==> src/rtl/simptel_pkg.sv <==
// Shared types for the memory arbiter: FSM state, port owner encoding, bus width defaults.
// Latency: n/a (types and constants only).
// Backpressure: n/a.
package simptel_pkg;

    localparam int ADDR_W_DEF = 8;
    localparam int DATA_W_DEF = 32;

    typedef enum logic [1:0] {
        IDLE = 2'd0,
        BUSY = 2'd1,
        DONE = 2'd2
    } state_t;

    typedef enum logic {
        CPU = 1'b0,
        LDR = 1'b1
    } owner_t;

endpackage

==> src/rtl/mem_arbiter_arb_pick.sv <==
// Two-way winner select between the CPU and loader request lines.
// Latency: combinational.
// Backpressure: none; the loser simply keeps its request held until a later grant.
// Optional feature: MEM_ARB_ROUND_ROBIN_EN selects round-robin ties, otherwise CPU has fixed priority.
module arb_pick
    import simptel_pkg::*;
(
    input  logic   cpu_req,
    input  logic   ldr_req,
    input  owner_t last_served,
    output logic   any_req,
    output owner_t pick
);

`ifndef MEM_ARB_ROUND_ROBIN_EN
    // Fixed priority ignores the history flag.
    logic unused_last;
    assign unused_last = last_served;
`endif

    // Select the winner; a lone requester always wins, ties depend on the build.
    always_comb begin
        any_req = cpu_req | ldr_req;
        pick    = CPU;
        if (cpu_req && ldr_req) begin
`ifdef MEM_ARB_ROUND_ROBIN_EN
            pick = (last_served == CPU) ? LDR : CPU;
`else
            pick = CPU;
`endif
        end else if (ldr_req) begin
            pick = LDR;
        end
    end

endmodule

==> src/rtl/mem_arbiter.sv <==
// Arbitrates a CPU port and a program-loader port onto one fixed-latency memory.
// Latency: request sampled at edge N -> ack pulses in cycle N+MEM_LAT+1; mem_en high MEM_LAT cycles.
// Backpressure: one transaction in flight; requests are ignored in BUSY/DONE and the loser holds req.
// Optional feature: MEM_ARB_ROUND_ROBIN_EN (round-robin tie break; fixed CPU priority when undefined).
module mem_arbiter
    import simptel_pkg::*;
#(
    parameter int ADDR_W  = ADDR_W_DEF,
    parameter int DATA_W  = DATA_W_DEF,
    parameter int MEM_LAT = 1            // legal 1..7; 0 is not supported
) (
    input  logic              clk,
    input  logic              reset,
    input  logic              cpu_req,
    input  logic              cpu_we,
    input  logic [ADDR_W-1:0] cpu_addr,
    input  logic [DATA_W-1:0] cpu_wdata,
    output logic [DATA_W-1:0] cpu_rdata,
    output logic              cpu_ack,
    output logic              cpu_stall,
    input  logic              ldr_req,
    input  logic              ldr_we,
    input  logic [ADDR_W-1:0] ldr_addr,
    input  logic [DATA_W-1:0] ldr_wdata,
    output logic [DATA_W-1:0] ldr_rdata,
    output logic              ldr_ack,
    output logic              mem_en,
    output logic              mem_we,
    output logic [ADDR_W-1:0] mem_addr,
    output logic [DATA_W-1:0] mem_wdata,
    input  logic [DATA_W-1:0] mem_rdata
);

    state_t            state_q, state_d;
    owner_t            owner_q, owner_d;
    logic [2:0]        cnt_q, cnt_d;
    logic              we_q, we_d;
    logic [ADDR_W-1:0] addr_q, addr_d;
    logic [DATA_W-1:0] wdata_q, wdata_d;
    logic [DATA_W-1:0] cpu_rdata_q, cpu_rdata_d;
    logic [DATA_W-1:0] ldr_rdata_q, ldr_rdata_d;
    owner_t            last_q, last_d;
    logic              any_req;
    owner_t            pick;

`ifdef MEM_ARB_ROUND_ROBIN_EN
    // Remember who was granted last so the next tie goes the other way.
    always_ff @(posedge clk or posedge reset) begin
        if (reset) last_q <= LDR;
        else       last_q <= last_d;
    end
`else
    // No history is kept under fixed priority.
    always_comb last_q = LDR;
`endif

    arb_pick u_pick (
        .cpu_req     (cpu_req),
        .ldr_req     (ldr_req),
        .last_served (last_q),
        .any_req     (any_req),
        .pick        (pick)
    );

    // Grant, count down the memory access, capture read data, then one DONE cycle for the ack.
    always_comb begin
        state_d     = state_q;
        owner_d     = owner_q;
        cnt_d       = cnt_q;
        we_d        = we_q;
        addr_d      = addr_q;
        wdata_d     = wdata_q;
        cpu_rdata_d = cpu_rdata_q;
        ldr_rdata_d = ldr_rdata_q;
        last_d      = last_q;
        case (state_q)
            IDLE: begin
                if (any_req) begin
                    owner_d = pick;
                    last_d  = pick;
                    state_d = BUSY;
                    cnt_d   = 3'(MEM_LAT - 1);
                    if (pick == CPU) begin
                        we_d    = cpu_we;
                        addr_d  = cpu_addr;
                        wdata_d = cpu_wdata;
                    end else begin
                        we_d    = ldr_we;
                        addr_d  = ldr_addr;
                        wdata_d = ldr_wdata;
                    end
                end
            end
            BUSY: begin
                if (cnt_q == 3'd0) begin
                    state_d = DONE;
                    if (!we_q) begin
                        if (owner_q == CPU) cpu_rdata_d = mem_rdata;
                        else                ldr_rdata_d = mem_rdata;
                    end
                end else begin
                    cnt_d = cnt_q - 3'd1;
                end
            end
            DONE:    state_d = IDLE;
            default: state_d = IDLE;
        endcase
    end

    // State and datapath registers; reset drops any in-flight transaction.
    always_ff @(posedge clk or posedge reset) begin
        if (reset) begin
            state_q     <= IDLE;
            owner_q     <= CPU;
            cnt_q       <= 3'd0;
            we_q        <= 1'b0;
            addr_q      <= '0;
            wdata_q     <= '0;
            cpu_rdata_q <= '0;
            ldr_rdata_q <= '0;
        end else begin
            state_q     <= state_d;
            owner_q     <= owner_d;
            cnt_q       <= cnt_d;
            we_q        <= we_d;
            addr_q      <= addr_d;
            wdata_q     <= wdata_d;
            cpu_rdata_q <= cpu_rdata_d;
            ldr_rdata_q <= ldr_rdata_d;
        end
    end

    // Memory is only enabled in BUSY; address/data keep the last latched values otherwise.
    always_comb begin
        mem_en    = (state_q == BUSY);
        mem_we    = (state_q == BUSY) && we_q;
        mem_addr  = addr_q;
        mem_wdata = wdata_q;
        cpu_ack   = (state_q == DONE) && (owner_q == CPU);
        ldr_ack   = (state_q == DONE) && (owner_q == LDR);
        cpu_stall = cpu_req && !cpu_ack;
        cpu_rdata = cpu_rdata_q;
        ldr_rdata = ldr_rdata_q;
    end

endmodule
==> config.mk <==
export PLATFORM = ihp-sg13g2
export DESIGN_NAME = mem_arbiter
export DESIGN_NICKNAME = d
export VERILOG_FILES = /design/src/rtl/simptel_pkg.sv /design/src/rtl/mem_arbiter_arb_pick.sv /design/src/rtl/mem_arbiter.sv
export SDC_FILE = /design/constraint.sdc
export NUM_CORES = 1
export LEC_CHECK = 0
export ABC_AREA = 1
export BUFFER_PORTS_ARGS = -buffer_cell sg13g2_buf_2
export CAP_MARGIN = 25
export CORE_ASPECT_RATIO = 1.2
export CORE_MARGIN = 30
export CORE_UTILIZATION = 30
export DETAILED_ROUTE_END_ITERATION = 16
export HOLD_SLACK_MARGIN = 0.12
export PLACE_DENSITY = 0.53
export SETUP_SLACK_MARGIN = 0.15
export SYNTH_ARGS = -nofsm -noshare
export SYNTH_HDL_FRONTEND = slang
export SYNTH_SLANG_ARGS = --single-unit
==> constraint.sdc <==
create_clock -name clk -period 3.2 [get_ports clk]
set_clock_uncertainty 0.2 [all_clocks]
set_input_delay 0.64 -clock clk [delete_from_list [all_inputs] [get_ports clk]]
set_output_delay 0.64 -clock clk [all_outputs]
set_load 0.005 [all_outputs]
# --- After elaboration in Yosys (flattened, before gate mapping) ---
# Cells that the tools add are included.
totals:
  ff_bits: 111
  latchBits: 0
  mem_bits_rw: 0
  mem_bits_ro: 0
  in_bits: 118
  word_cells: 42
  mem_count: 0
op_classes:
  add_sub_neg: 1
  multipliers: 0
  div: 0
  order_cmp: 0
  eq_ne: 5
  n_shift: 0
  muxes: 11
  n_bitwise: 3
  n_reduce_logical: 14
ops:
  columns: ["op", "n"]
  rows:
  - ["two-way mux 32 bit", 1]
  - ["two-way mux 8 bit", 1]
  - ["AND reduction 4 bit", 2]
  - ["two-way mux 3 bit", 2]
  - ["case mux 3 bit (2 select lines)", 1]
  - ["logical AND 1 bit", 5]
  - ["two-way mux 2 bit", 2]
  - ["!= test 2 bit, second input constant", 2]
  - ["case mux 2 bit (2 select lines)", 1]
  - ["AND reduction 2 bit", 2]
  - ["zero test 3 bit", 1]
  - ["two-way mux 1 bit", 3]
  - ["AND reduction 3 bit", 1]
  - ["subtractor 3 x 1 -> 3 bit, second input constant", 1]
  - ["equality test 2 x 1 -> 1 bit, second input constant", 1]
  - ["equality test 2 bit, second input constant", 1]
  - ["zero test 2 bit", 1]
  - ["!= test 2 x 1 -> 1 bit, second input constant", 1]
  - ["NOT 1 bit", 2]
  - ["nonzero test 2 bit", 1]
  - ["zero test 1 bit", 1]
  - ["OR 1 bit", 1]

# --- Logic depth before layout (Yosys ltp) ---
# Gate-level depths: netlist (run 1).
logic_depth:
  depth_word: 4
  mapped_depth: 8
  mapped_depth_nobuf: 6

# --- By module ---
# Synthesis (run 1) repeated with hierarchy kept, for this count alone.
unflattened:
  cells_unflattened: 552
  area_unflattened_um2: 9658.1
by_module_without_submodules:
  columns: ["module", "instances", "cells_per_inst", "area_each_um2", "seq_area_each_um2"]
  rows:
  - ["mem_arbiter", 1, 548, 9618.1, 5437.8]
  - ["arb_pick", 1, 4, 39.9, 0.0]

# --- Worst setup path after synthesis (run 1) ---
# No wires, ideal clock.
synth_timing:
  path_kind: "input to output"
  from: "input port cpu_req"
  to: "output port cpu_stall"
  arrival_time_ps: 731
  required_time_ps: 2360
  slack_ps: 1629
  stages: 2
  n_path_buf: 0
  cell_sequence: "inv_1 -> nor2_1"
synth_between:
  elab_chain_cells: 1
synth_rtl:
  columns: ["element", "line_no", "text"]
  rows:
  - ["start: declaration", "mem_arbiter.sv:14", "input logic cpu_req,"]
  - ["logical AND 1 bit", "mem_arbiter.sv:141", "cpu_stall = cpu_req && !cpu_ack;"]
  - ["end: declaration", "mem_arbiter.sv:20", "output logic cpu_stall,"]
# No other way between the ends.

# --- Final worst setup path (run 1) ---
layout_timing:
  from: "register cnt_q[2]"
  to: "register cpu_rdata_q[10], in the netlist cpu_rdata[10]"
layout_between:
  elab_chain_cells: 2
layout_rtl:
  columns: ["element", "line_no", "text"]
  rows:
  - ["start: declaration", "mem_arbiter.sv:36", "logic [2:0] cnt_q, cnt_d;"]
  - ["start signal: assignment", "mem_arbiter.sv:124", "cnt_q <= cnt_d;"]
  - ["zero test 3 bit", "mem_arbiter.sv:95", "if (cnt_q == 3'd0) begin"]
  - ["AND reduction 4 bit (no source line)", null, null]
  - ["end signal: assignment", "mem_arbiter.sv:128", "cpu_rdata_q <= cpu_rdata_d;"]
  - ["end: declaration", "mem_arbiter.sv:40", "logic [DATA_W-1:0] cpu_rdata_q, cpu_rdata_d;"]
# No other way between the ends.
# A chain may end at the register's enable or synchronous reset.

==> impl_metrics.yaml, run 1 <==
cts:
  cts_htree_levels: 4
  cts.reportedPaths.clkPinSlew_ns: 0.03
  post_cts_resized: 0
  tritoncts.num_buffers: 17
  cts.sinks: 111
  cts_setup_buffers: 0
  cts_tree: "built"
  clockRootBuffer: "buf_8"
  clock_path_buffers: 2
  clk_latency_ns: 0.30
power_and_ir_drop:
  total_power_mw: 6.50
  p_leak_nw: 1250
  vdd_ir_drop_max_uv: 4870
  p_per_area_mw_per_mm2: 460
floorplan:
  dieArea_mm2: 0.0590
  initial_core_util_pct: 30.7
  core_mm2: 0.0326
  io_pins: 227
  die_h_um: 260
  die_w_um: 227
  tap_cells: 0
  rows: 52
worst_setup_path:
  regToRegEndpoint: "cpu_rdata[10]"
  crit_end: "cpu_rdata[10]"
  cp_max_fo: 8
  worstPathArrival_ns: 1.97
  crit_type: "reg -> reg"
  worstPathRequired_ns: 3.18
  worst_setup_path_start_kind: "register"
  r2r-start: "cnt_q[2]"
  crit_start: "cnt_q[2]"
  ff2ff_path_depth: 9
  rrSetupSlack_ns: 1.21
  end_kind: "register"
finish:
  antenna_cells: 0
  area_growth_pct: 41.1
  stdcell_count: 969
  layout-drive-gt1-share_pct: 32.3
  nNetsFinal: 1088
  nFillCells: 2070
min_path:
  hold_class: "reg -> reg"
detailed_routing:
  firstDrtPassIters: 4
  drtAntennaViolNets: 0
  routed_wl_mm: 28.0
  vias: 4979
  vias_per_cell: 5.14
  drc: 0
  wl_per_cell_um: 28.9
  first_iter_violations: 198
run:
  maxCapViolations: 0
grt:
  grt_pass1_vias: 5628
  busiest_layer: "Metal2"
  grt_util_all_layers_pct: 6.33
  grt_max_degree: 17
  use_metal4_pct: 0
  grt_use_metal3_pct: 11.3
  antenna_found_initial: 0
  overflow: 0
  grt_pass1_wl_mm: 41.3
  grtUsagemetal2_pct: 14.3
sta:
  maxSlewViolCount: 0
  fin_crit_sh_pct: 62.1
  setup_slack_ns: 1.21
  finalHoldViolations: 0
  setup_violations: 0
  rsz0062_at_grt: "false"
  finalCriticalPeriod_ns: 1.99
  fanout_violations: 1
  max_freq_mhz: 503
  holdWs_ns: 0.118
  setup_tns_ns: 0
  relSlewSlack_pct: 81.5
  worst_pin_slew_ns: 0.463
synth:
  synth_seq_cells: 111
  ys_seq_area_share_pct: 54.3
  ys_types: 17
  synth_cells: 590
  ys_warn_count: 1
  avgSynthCellArea_um2: 17.0
  synth_nets: 708
  syn_area_mm2: 0.0100
placement:
  placedCellCount: 851
  dpl_worst_slack_ns: 1.18
  gp_congestion: 0.599
  hpwl_mm: 22.4
  port_buffers: 226
outcome:
  violations: "fanout limit"
  status: "finished with violations"
-- worst max-delay path, cell delays in order (launching register included) --
cell and delay (ns):
dfrbpq_1 0.16, dlygate4sd3_1 0.37, inv_1 0.06, nand2_2 0.09, inv_2 0.04, nand3_1 0.37
buf_1 0.26, buf_1 0.20, nand2_2 0.05, nand2_1 0.05
-- how the worst min path moves through the flow --
stage,to,from,cells past startpoint
2_1_floorplan,cnt_q[2],cnt_q[2],2
3_3_place_gp,ldr_rdata[30],ldr_rdata[30],2
3_5_place_dp,cnt_q[2],cnt_q[2],2
4_1_cts,mem_wdata[11],mem_wdata[11],2
5_1_grt,mem_wdata[11],mem_wdata[11],2
6_report,mem_wdata[11],mem_wdata[11],2
-- registers in the layout, summed over array words and instances, names as in the netlist --
register,cells
cnt_q,3
cpu_rdata,32
mem_wdata,32
we_q,1
owner_q,1
mem_addr,8
state_q,2
ldr_rdata,32
-- layout by cell type (no fill, tap or decap) --
cell / count
nor2_1: 88
dlygate4sd3_1: 100
buf_2: 227
nor2_2: 2
nor2b_1: 41
o21ai_1: 2
nand3_1: 69
nand2_1: 118
inv_4: 1
a21oi_1: 43
buf_1: 73
inv_2: 4
nand2_2: 62
dfrbpq_1: 111
buf_8: 1
inv_1: 8
buf_16: 16
nor3_1: 3
-- logic make-up after synthesis --
| logic type | share of synthesized area, % |
|---|---|
| AOI/OAI and AO/OA | 4.08 |
| and+or+nand+nor | 32.1 |
| buffers and inverters | 9.43 |
| DFF | 54.3 |
-- final cells by class --
class,count,area (µm²),area share (%)
sequential,111,5440,38.5
timing repair buffer,400,4220,29.9
multi-input combinational,428,3630,25.7
clock buffer,17,749,5.31
inverter,12,78.0,0.553
clock inverter,1,5.44,0.0386
-- metal layers --
layer   wire length (µm)  vias up  share of wire [%]
Metal5                 0        -                  0
Metal2             14000     2227                 50
Metal1                 -     2724                  -
Metal4                82        0               0.29
Metal3             13900       28                 50
-- what timing repair did --
item                                    4_1_cts  5_1_grt
endpoints found under the setup margin        0        0
hold buffers                                100        0
endpoints found under the hold margin       100        0
-- through the flow --
stage                     cell area (µm²)  util, %
final                               14100     43.2
after global routing                14100     43.2
after CTS                           14100     43.2
after detailed placement            11700     35.9
after global placement              11700     35.9
after floorplan                     10000        -
-- synthesized netlist by cell type (all sizes together) --
master  number  area [µm²]
nor2        90         660
a21oi       43         390
nor3         3        27.2
nand3       69         626
inv         12        78.0
dfrbpq     111        5440
o21ai        2        18.1
nand2      180        1530
buf         39         865
nor2b       41         372
-- report_power, final --
part	total (mW)	internal [mW]	switching [mW]
logic	2.37	1.35	1.02
clock network	1.14	0.749	0.391
registers	2.98	2.80	0.184
(Power assumes the default switching activity.)
==> inputs of run 2 (changes only) <==
PLACE_DENSITY = 0.55   (was 0.53)
clock period = 1.7 ns   (was 3.2 ns; I/O delays follow)
==> run 2 against run 1 <==
  * The flow still finishes with violations (fanout limit)
  * Clock power up 88%
  * Final cell count increased by 9.5%
  * Sequential share of layout area down 3.7 points
  * Cell area grew 11%
  * Count of clock-buffer cells in the layout is the same
  * Hold slack worse by 0.018 ns
  * Die area unchanged
  * Critical path depth rose by 1
  * Worst setup slack got worse by 0.98 ns
  * Sequential power up 90%
  * Largest power group unchanged
  * Flip-flop and latch count did not move
  * Non-clock buffer count increased by 92
==> impl_metrics.yaml, run 2 (same netlist as run 1, synthesis figures left out) <==
outcome:
  status: "finished with violations"
  violations: "fanout limit"
floorplan:
  core_mm2: 0.0326
  die_w_um: 227
  dieArea_mm2: 0.0590
  tap_cells: 0
  io_pins: 227
  rows: 52
  initial_core_util_pct: 30.7
  die_h_um: 260
sta:
  rsz0062_at_grt: "false"
  relSlewSlack_pct: 89.4
  finalCriticalPeriod_ns: 1.47
  setup_violations: 0
  maxSlewViolCount: 0
  finalHoldViolations: 0
  setup_slack_ns: 0.234
  setup_tns_ns: 0
  fanout_violations: 1
  max_freq_mhz: 682
  fin_crit_sh_pct: 86.2
  worst_pin_slew_ns: 0.266
min_path:
  hold_class: "reg -> reg"
finish:
  final_cell_mix: "buf_2, dlygate4sd3_1, nand2_1, dfrbpq_1, nor2_1"
  mostFrequentLayoutCell: "buf_2"
  area_growth_pct: 56.0
  design_area_mm2: 0.0156
  antenna_cells: 0
  stdcell_count: 1061
  fin_util_pct: 47.8
  nNetsFinal: 1180
  layout-drive-gt1-share_pct: 32.0
grt:
  grt_max_degree: 17
  grtUsagemetal2_pct: 15.7
  grt_use_metal3_pct: 11.8
  busiest_layer: "Metal2"
  use_metal4_pct: 0.0658
  grt_pass1_wl_mm: 44.5
  overflow: 0
  grt_util_all_layers_pct: 6.81
  grt_pass1_vias: 6071
  antenna_found_initial: 0
cts:
  cts_htree_levels: 4
  clock_path_buffers: 2
  clockRootBuffer: "buf_8"
  cts.reportedPaths.clkPinSlew_ns: 0.03
  clk_latency_ns: 0.30
  tritoncts.num_buffers: 17
  cts_setup_buffers: 0
  cts_tree: "built"
  cts.sinks: 111
detailed_routing:
  drtAntennaViolNets: 0
  first_iter_violations: 191
  vias: 5556
  firstDrtPassIters: 4
  wl_per_cell_um: 28.5
  vias_per_cell: 5.24
  drc: 0
  routed_wl_mm: 30.3
power_and_ir_drop:
  clockPowerShare_pct: 17.7
  power_switching_mw: 3.04
  p_per_area_mw_per_mm2: 775
  internal_power_mw: 9.05
  netSwitchingFraction_pct: 25.2
  p_seq_share_pct: 46.8
  comb_power_share_pct: 35.5
  vdd_ir_drop_max_uv: 5760
  p_leak_nw: 1210
placement:
  port_buffers: 226
  dpl_worst_slack_ns: 0.256
  hpwl_mm: 22.5
  placedCellCount: 865
  gp_congestion: 0.602
  dpl_cell_area_mm2: 0.0119
worst_setup_path:
  worstPathArrival_ns: 1.44
  worst_setup_path_start_kind: "primary input"
  worstPathRequired_ns: 1.68
  cp_max_fo: 8
  end_kind: "register"
  crit_type: "in -> reg"
run:
  maxCapViolations: 0
## run 2: cell types whose count changed in the layout (fill, tap and decap cells not counted), sizes merged
| cell | previous run | this run |
|---|---|---|
| dlygate4sd3 | 100 | 178 |
| buf | 317 | 331 |
## run 2: worst paths after layout
path	start	endpoint	slack (ns)	cells past startpoint
max	cpu_req	mem_addr[6]	0.23	10
min	mem_wdata[3]	mem_wdata[3]	0.1	2
max reg2reg	state_q[1]	cpu_rdata[4]	0.35	7
min reg2reg	mem_wdata[3]	mem_wdata[3]	0.1	2
max in group asynchronous	reset	mem_addr[2]	0.32	5
min in group asynchronous	reset	ldr_rdata[10]	0.49	3
## run 2: critical path, stage by stage
cell           delay [ns]
buf_2                0.07
inv_1                0.06
nand2_2              0.08
inv_4                0.07
buf_2                0.13
buf_2                0.14
nor2b_1              0.05
nor2_1               0.05
a21oi_1              0.07
dlygate4sd3_1        0.39
## run 2: routing by layer
layer   vias up  wire (µm)
Metal5        -          0
Metal2     2561      15100
Metal4        0        490
Metal3       92      14700
Metal1     2903          -
## run 2: power by group through the flow
stage,clock network (mW),registers (mW),logic [mW]
6_report,2.14,5.65,4.30
5_1_grt,2.30,5.77,4.75
4_1_cts,2.21,5.64,4.34
3_5_place_dp,0,5.78,3.21
3_3_place_gp,0,5.76,3.20
2_1_floorplan,0,5.74,1.75
## run 2: final cells by class
class / instances / area, µm²
Fill cell: 1889 / 17000
Clock inverter: 1 / 5.44
Multi-Input combinational cell: 428 / 3640
Sequential cell: 111 / 5440
Inverter: 12 / 83.5
Timing Repair Buffer: 492 / 5700
Clock buffer: 17 / 749
## run 2: repair_timing
item,CTS,global route
endpoints found under the hold margin,108,1
hold buffers,177,1
endpoints found under the setup margin,1,3
gates resized for setup,1,3
pin swaps,0,0
## run 2: per-stage QoR
stage	hold slack [ns]	power [mW]
after CTS	0.102	12.2
after detailed placement	0.0769	8.99
after global routing	0.120	12.8
after floorplan	0.0611	7.50
after global placement	0.0742	8.97
final	0.0996	12.1
==> inputs of run 3 (changes only) <==
ABC_AREA = unset   (was 1)
CORE_UTILIZATION = 44   (was 30)
PLACE_DENSITY = 0.78   (was 0.55)
==> run 3 against run 2 <==
  * The flow still finishes with violations (fanout limit)
  * Final cell count down 37%
  * Die area is 31% lower
  * Hold slack better by 0.016 ns
  * Via count is 31% lower
  * Cell area fell by 16%
  * Flip-flop and latch count unchanged
  * Synthesized cell count decreased by 48%
  * Critical path depth down 3
  * Largest cell class is now flip-flops and latches
==> impl_metrics.yaml, run 3 <==
finish:
  mostFrequentLayoutCell: "buf_2"
  area_growth_pct: 48.3
  nFillCells: 859
  layout-drive-gt1-share_pct: 48.1
  nNetsFinal: 791
  fin_util_pct: 65.9
  final_cell_mix: "buf_2, dfrbpq_1, mux2_1, dlygate4sd3_1, mux2_2"
  stdcell_count: 672
  antenna_cells: 0
  design_area_mm2: 0.0132
worst_setup_path:
  r2r-start: "state_q[0]"
  crit_type: "in -> reg"
  worst_setup_path_start_kind: "primary input"
  cp_max_fo: 8
  worstPathRequired_ns: 1.69
  crit_end: "mem_wdata[6]"
  rrSetupSlack_ns: 0.26
  worstPathArrival_ns: 1.51
  ff2ff_path_depth: 6
  end_kind: "register"
  crit_start: "cpu_req"
  regToRegEndpoint: "cpu_rdata[17]"
sta:
  setup_tns_ns: 0
  finalHoldViolations: 0
  maxSlewViolCount: 0
  setup_violations: 0
  max_freq_mhz: 658
  finalCriticalPeriod_ns: 1.52
  worst_pin_slew_ns: 0.266
  rsz0062_at_grt: "false"
  fanout_violations: 1
  relSlewSlack_pct: 89.4
  fin_crit_sh_pct: 89.3
  setup_slack_ns: 0.181
floorplan:
  core_mm2: 0.0200
  dieArea_mm2: 0.0409
  die_h_um: 216
  die_w_um: 190
  rows: 41
  io_pins: 227
  tap_cells: 0
  initial_core_util_pct: 44.4
power_and_ir_drop:
  internal_power_mw: 8.83
  comb_power_share_pct: 29.7
  p_seq_share_pct: 51.4
  p_leak_nw: 569
  clockPowerShare_pct: 18.9
  netSwitchingFraction_pct: 21.2
  p_per_area_mw_per_mm2: 851
  power_switching_mw: 2.38
  vdd_ir_drop_max_uv: 6870
synth:
  yosys.area.top_type: "dfrbpq_1"
  avgSynthCellArea_um2: 29.0
  synth.most_common_cell: "dfrbpq_1"
  ys_warn_count: 1
  ys_dominant_reg_cell: "dfrbpq_1"
  synth_cells: 307
  ys_seq_area_share_pct: 61.1
  synth.area.top_cells: "dfrbpq_1, mux2_1, mux2_2"
  synth_seq_cells: 111
  syn_area_mm2: 0.00889
  ys_types: 22
  netlist.area_leader.share_pct: 61.1
  synth_nets: 425
  ys_top_cells_by_count: "dfrbpq_1, mux2_1, mux2_2"
placement:
  port_buffers: 226
  hpwl_mm: 19.3
  placedCellCount: 567
  gp_congestion: 0.587
  dpl_cell_area_mm2: 0.0110
  dpl_worst_slack_ns: 0.217
cts:
  clk_latency_ns: 0.31
  cts_tree: "built"
  tritoncts.num_buffers: 17
  cts.reportedPaths.clkPinSlew_ns: 0.03
  clockRootBuffer: "buf_8"
  cts.sinks: 111
  cts_htree_levels: 4
  clock_path_buffers: 2
detailed_routing:
  wl_metal2_mm: 15.5
  drc: 0
  wl_metal4_um: 843
  drtAntennaViolNets: 0
  vias: 3851
  wl_per_cell_um: 37.4
  top_layer_used: "Metal4"
  first_iter_violations: 219
  wl_metal3_mm: 8.78
  firstDrtPassIters: 4
  vias_per_cell: 5.73
  routed_wl_mm: 25.1
grt:
  grt_pass1_vias: 4033
  grt_util_all_layers_pct: 7.77
  antenna_found_initial: 0
  grt_pass1_wl_mm: 33.8
  grt_max_degree: 17
  overflow: 0
run:
  maxCapViolations: 0
outcome:
  status: "finished with violations"
  violations: "fanout limit"
min_path:
  hold_class: "reg -> reg"
==> run 3: through the flow <==
step	hold WS [ns]	total power [mW]
2_1_floorplan	0.0837	7.42
3_3_place_gp	0.103	8.83
3_5_place_dp	0.109	8.94
4_1_cts	0.120	11.2
5_1_grt	0.120	11.7
6_report	0.115	11.2
==> run 3: how the worst min path moves through the flow <==
stage | from | to | slack [ns] | cells after the start
after detailed placement | cnt_q[2] | cnt_q[2] | 0.11 | 1
after floorplan | cnt_q[2] | cnt_q[2] | 0.08 | 1
after CTS | cpu_wdata[30] | mem_wdata[30] | 0.12 | 3
final | mem_addr[3] | mem_addr[3] | 0.12 | 1
after global routing | cpu_wdata[14] | mem_wdata[14] | 0.12 | 3
after global placement | cnt_q[2] | cnt_q[2] | 0.10 | 1
==> run 3: cell type report <==
class / count / area (µm²) / share of cell area (%)
flip-flops and latches: 111 / 5440 / 41.2
repair buffers: 365 / 3940 / 29.9
multi-input cells: 172 / 3010 / 22.8
clock buffers: 17 / 749 / 5.68
inverters: 6 / 43.5 / 0.330
clock inverters: 1 / 5.44 / 0.0413
==> run 3: cells by family (layout without fill, tap and decap cells) <==
family                 Yosys count  after routing  synth area share (%)
AO/OA/AOI/OAI                    6              6                 0.754
flip-flops                     111            111                  61.1
multiplexers                   146            146                  30.9
buffers and inverters           24            389                  5.06
AND/OR/NAND/NOR                 20             20                  2.14
==> run 3: power groups by stage <==
stage	clock [mW]	combinational (mW)	sequential, mW
6_report	2.12	3.33	5.77
2_1_floorplan	0	1.72	5.70
3_5_place_dp	0	3.15	5.79
3_3_place_gp	0	3.08	5.75
5_1_grt	2.24	3.58	5.87
4_1_cts	2.16	3.30	5.77
==> run 3: repair_timing <==
item / in CTS / in global routing
setup buffers: 0 / 0
hold buffers: 65 / 22
resized for setup: 0 / 6
hold endpoints to repair: 84 / 13
setup endpoints to repair: 0 / 26
==> run 3: worst max-delay path, cell delays in order <==
cell and delay [ns]:
dlygate4sd3_1 0.36, buf_2 0.09, nor2b_1 0.09, buf_2 0.14, buf_2 0.17, mux2_1 0.20
mux2_1 0.11
==> run 3: routing by layer <==
layer   GRT usage [%]  up-vias
Metal1              -     1920
Metal2           22.4     1831
Metal3           10.0      100
Metal4          0.321        0
Metal5              0        -
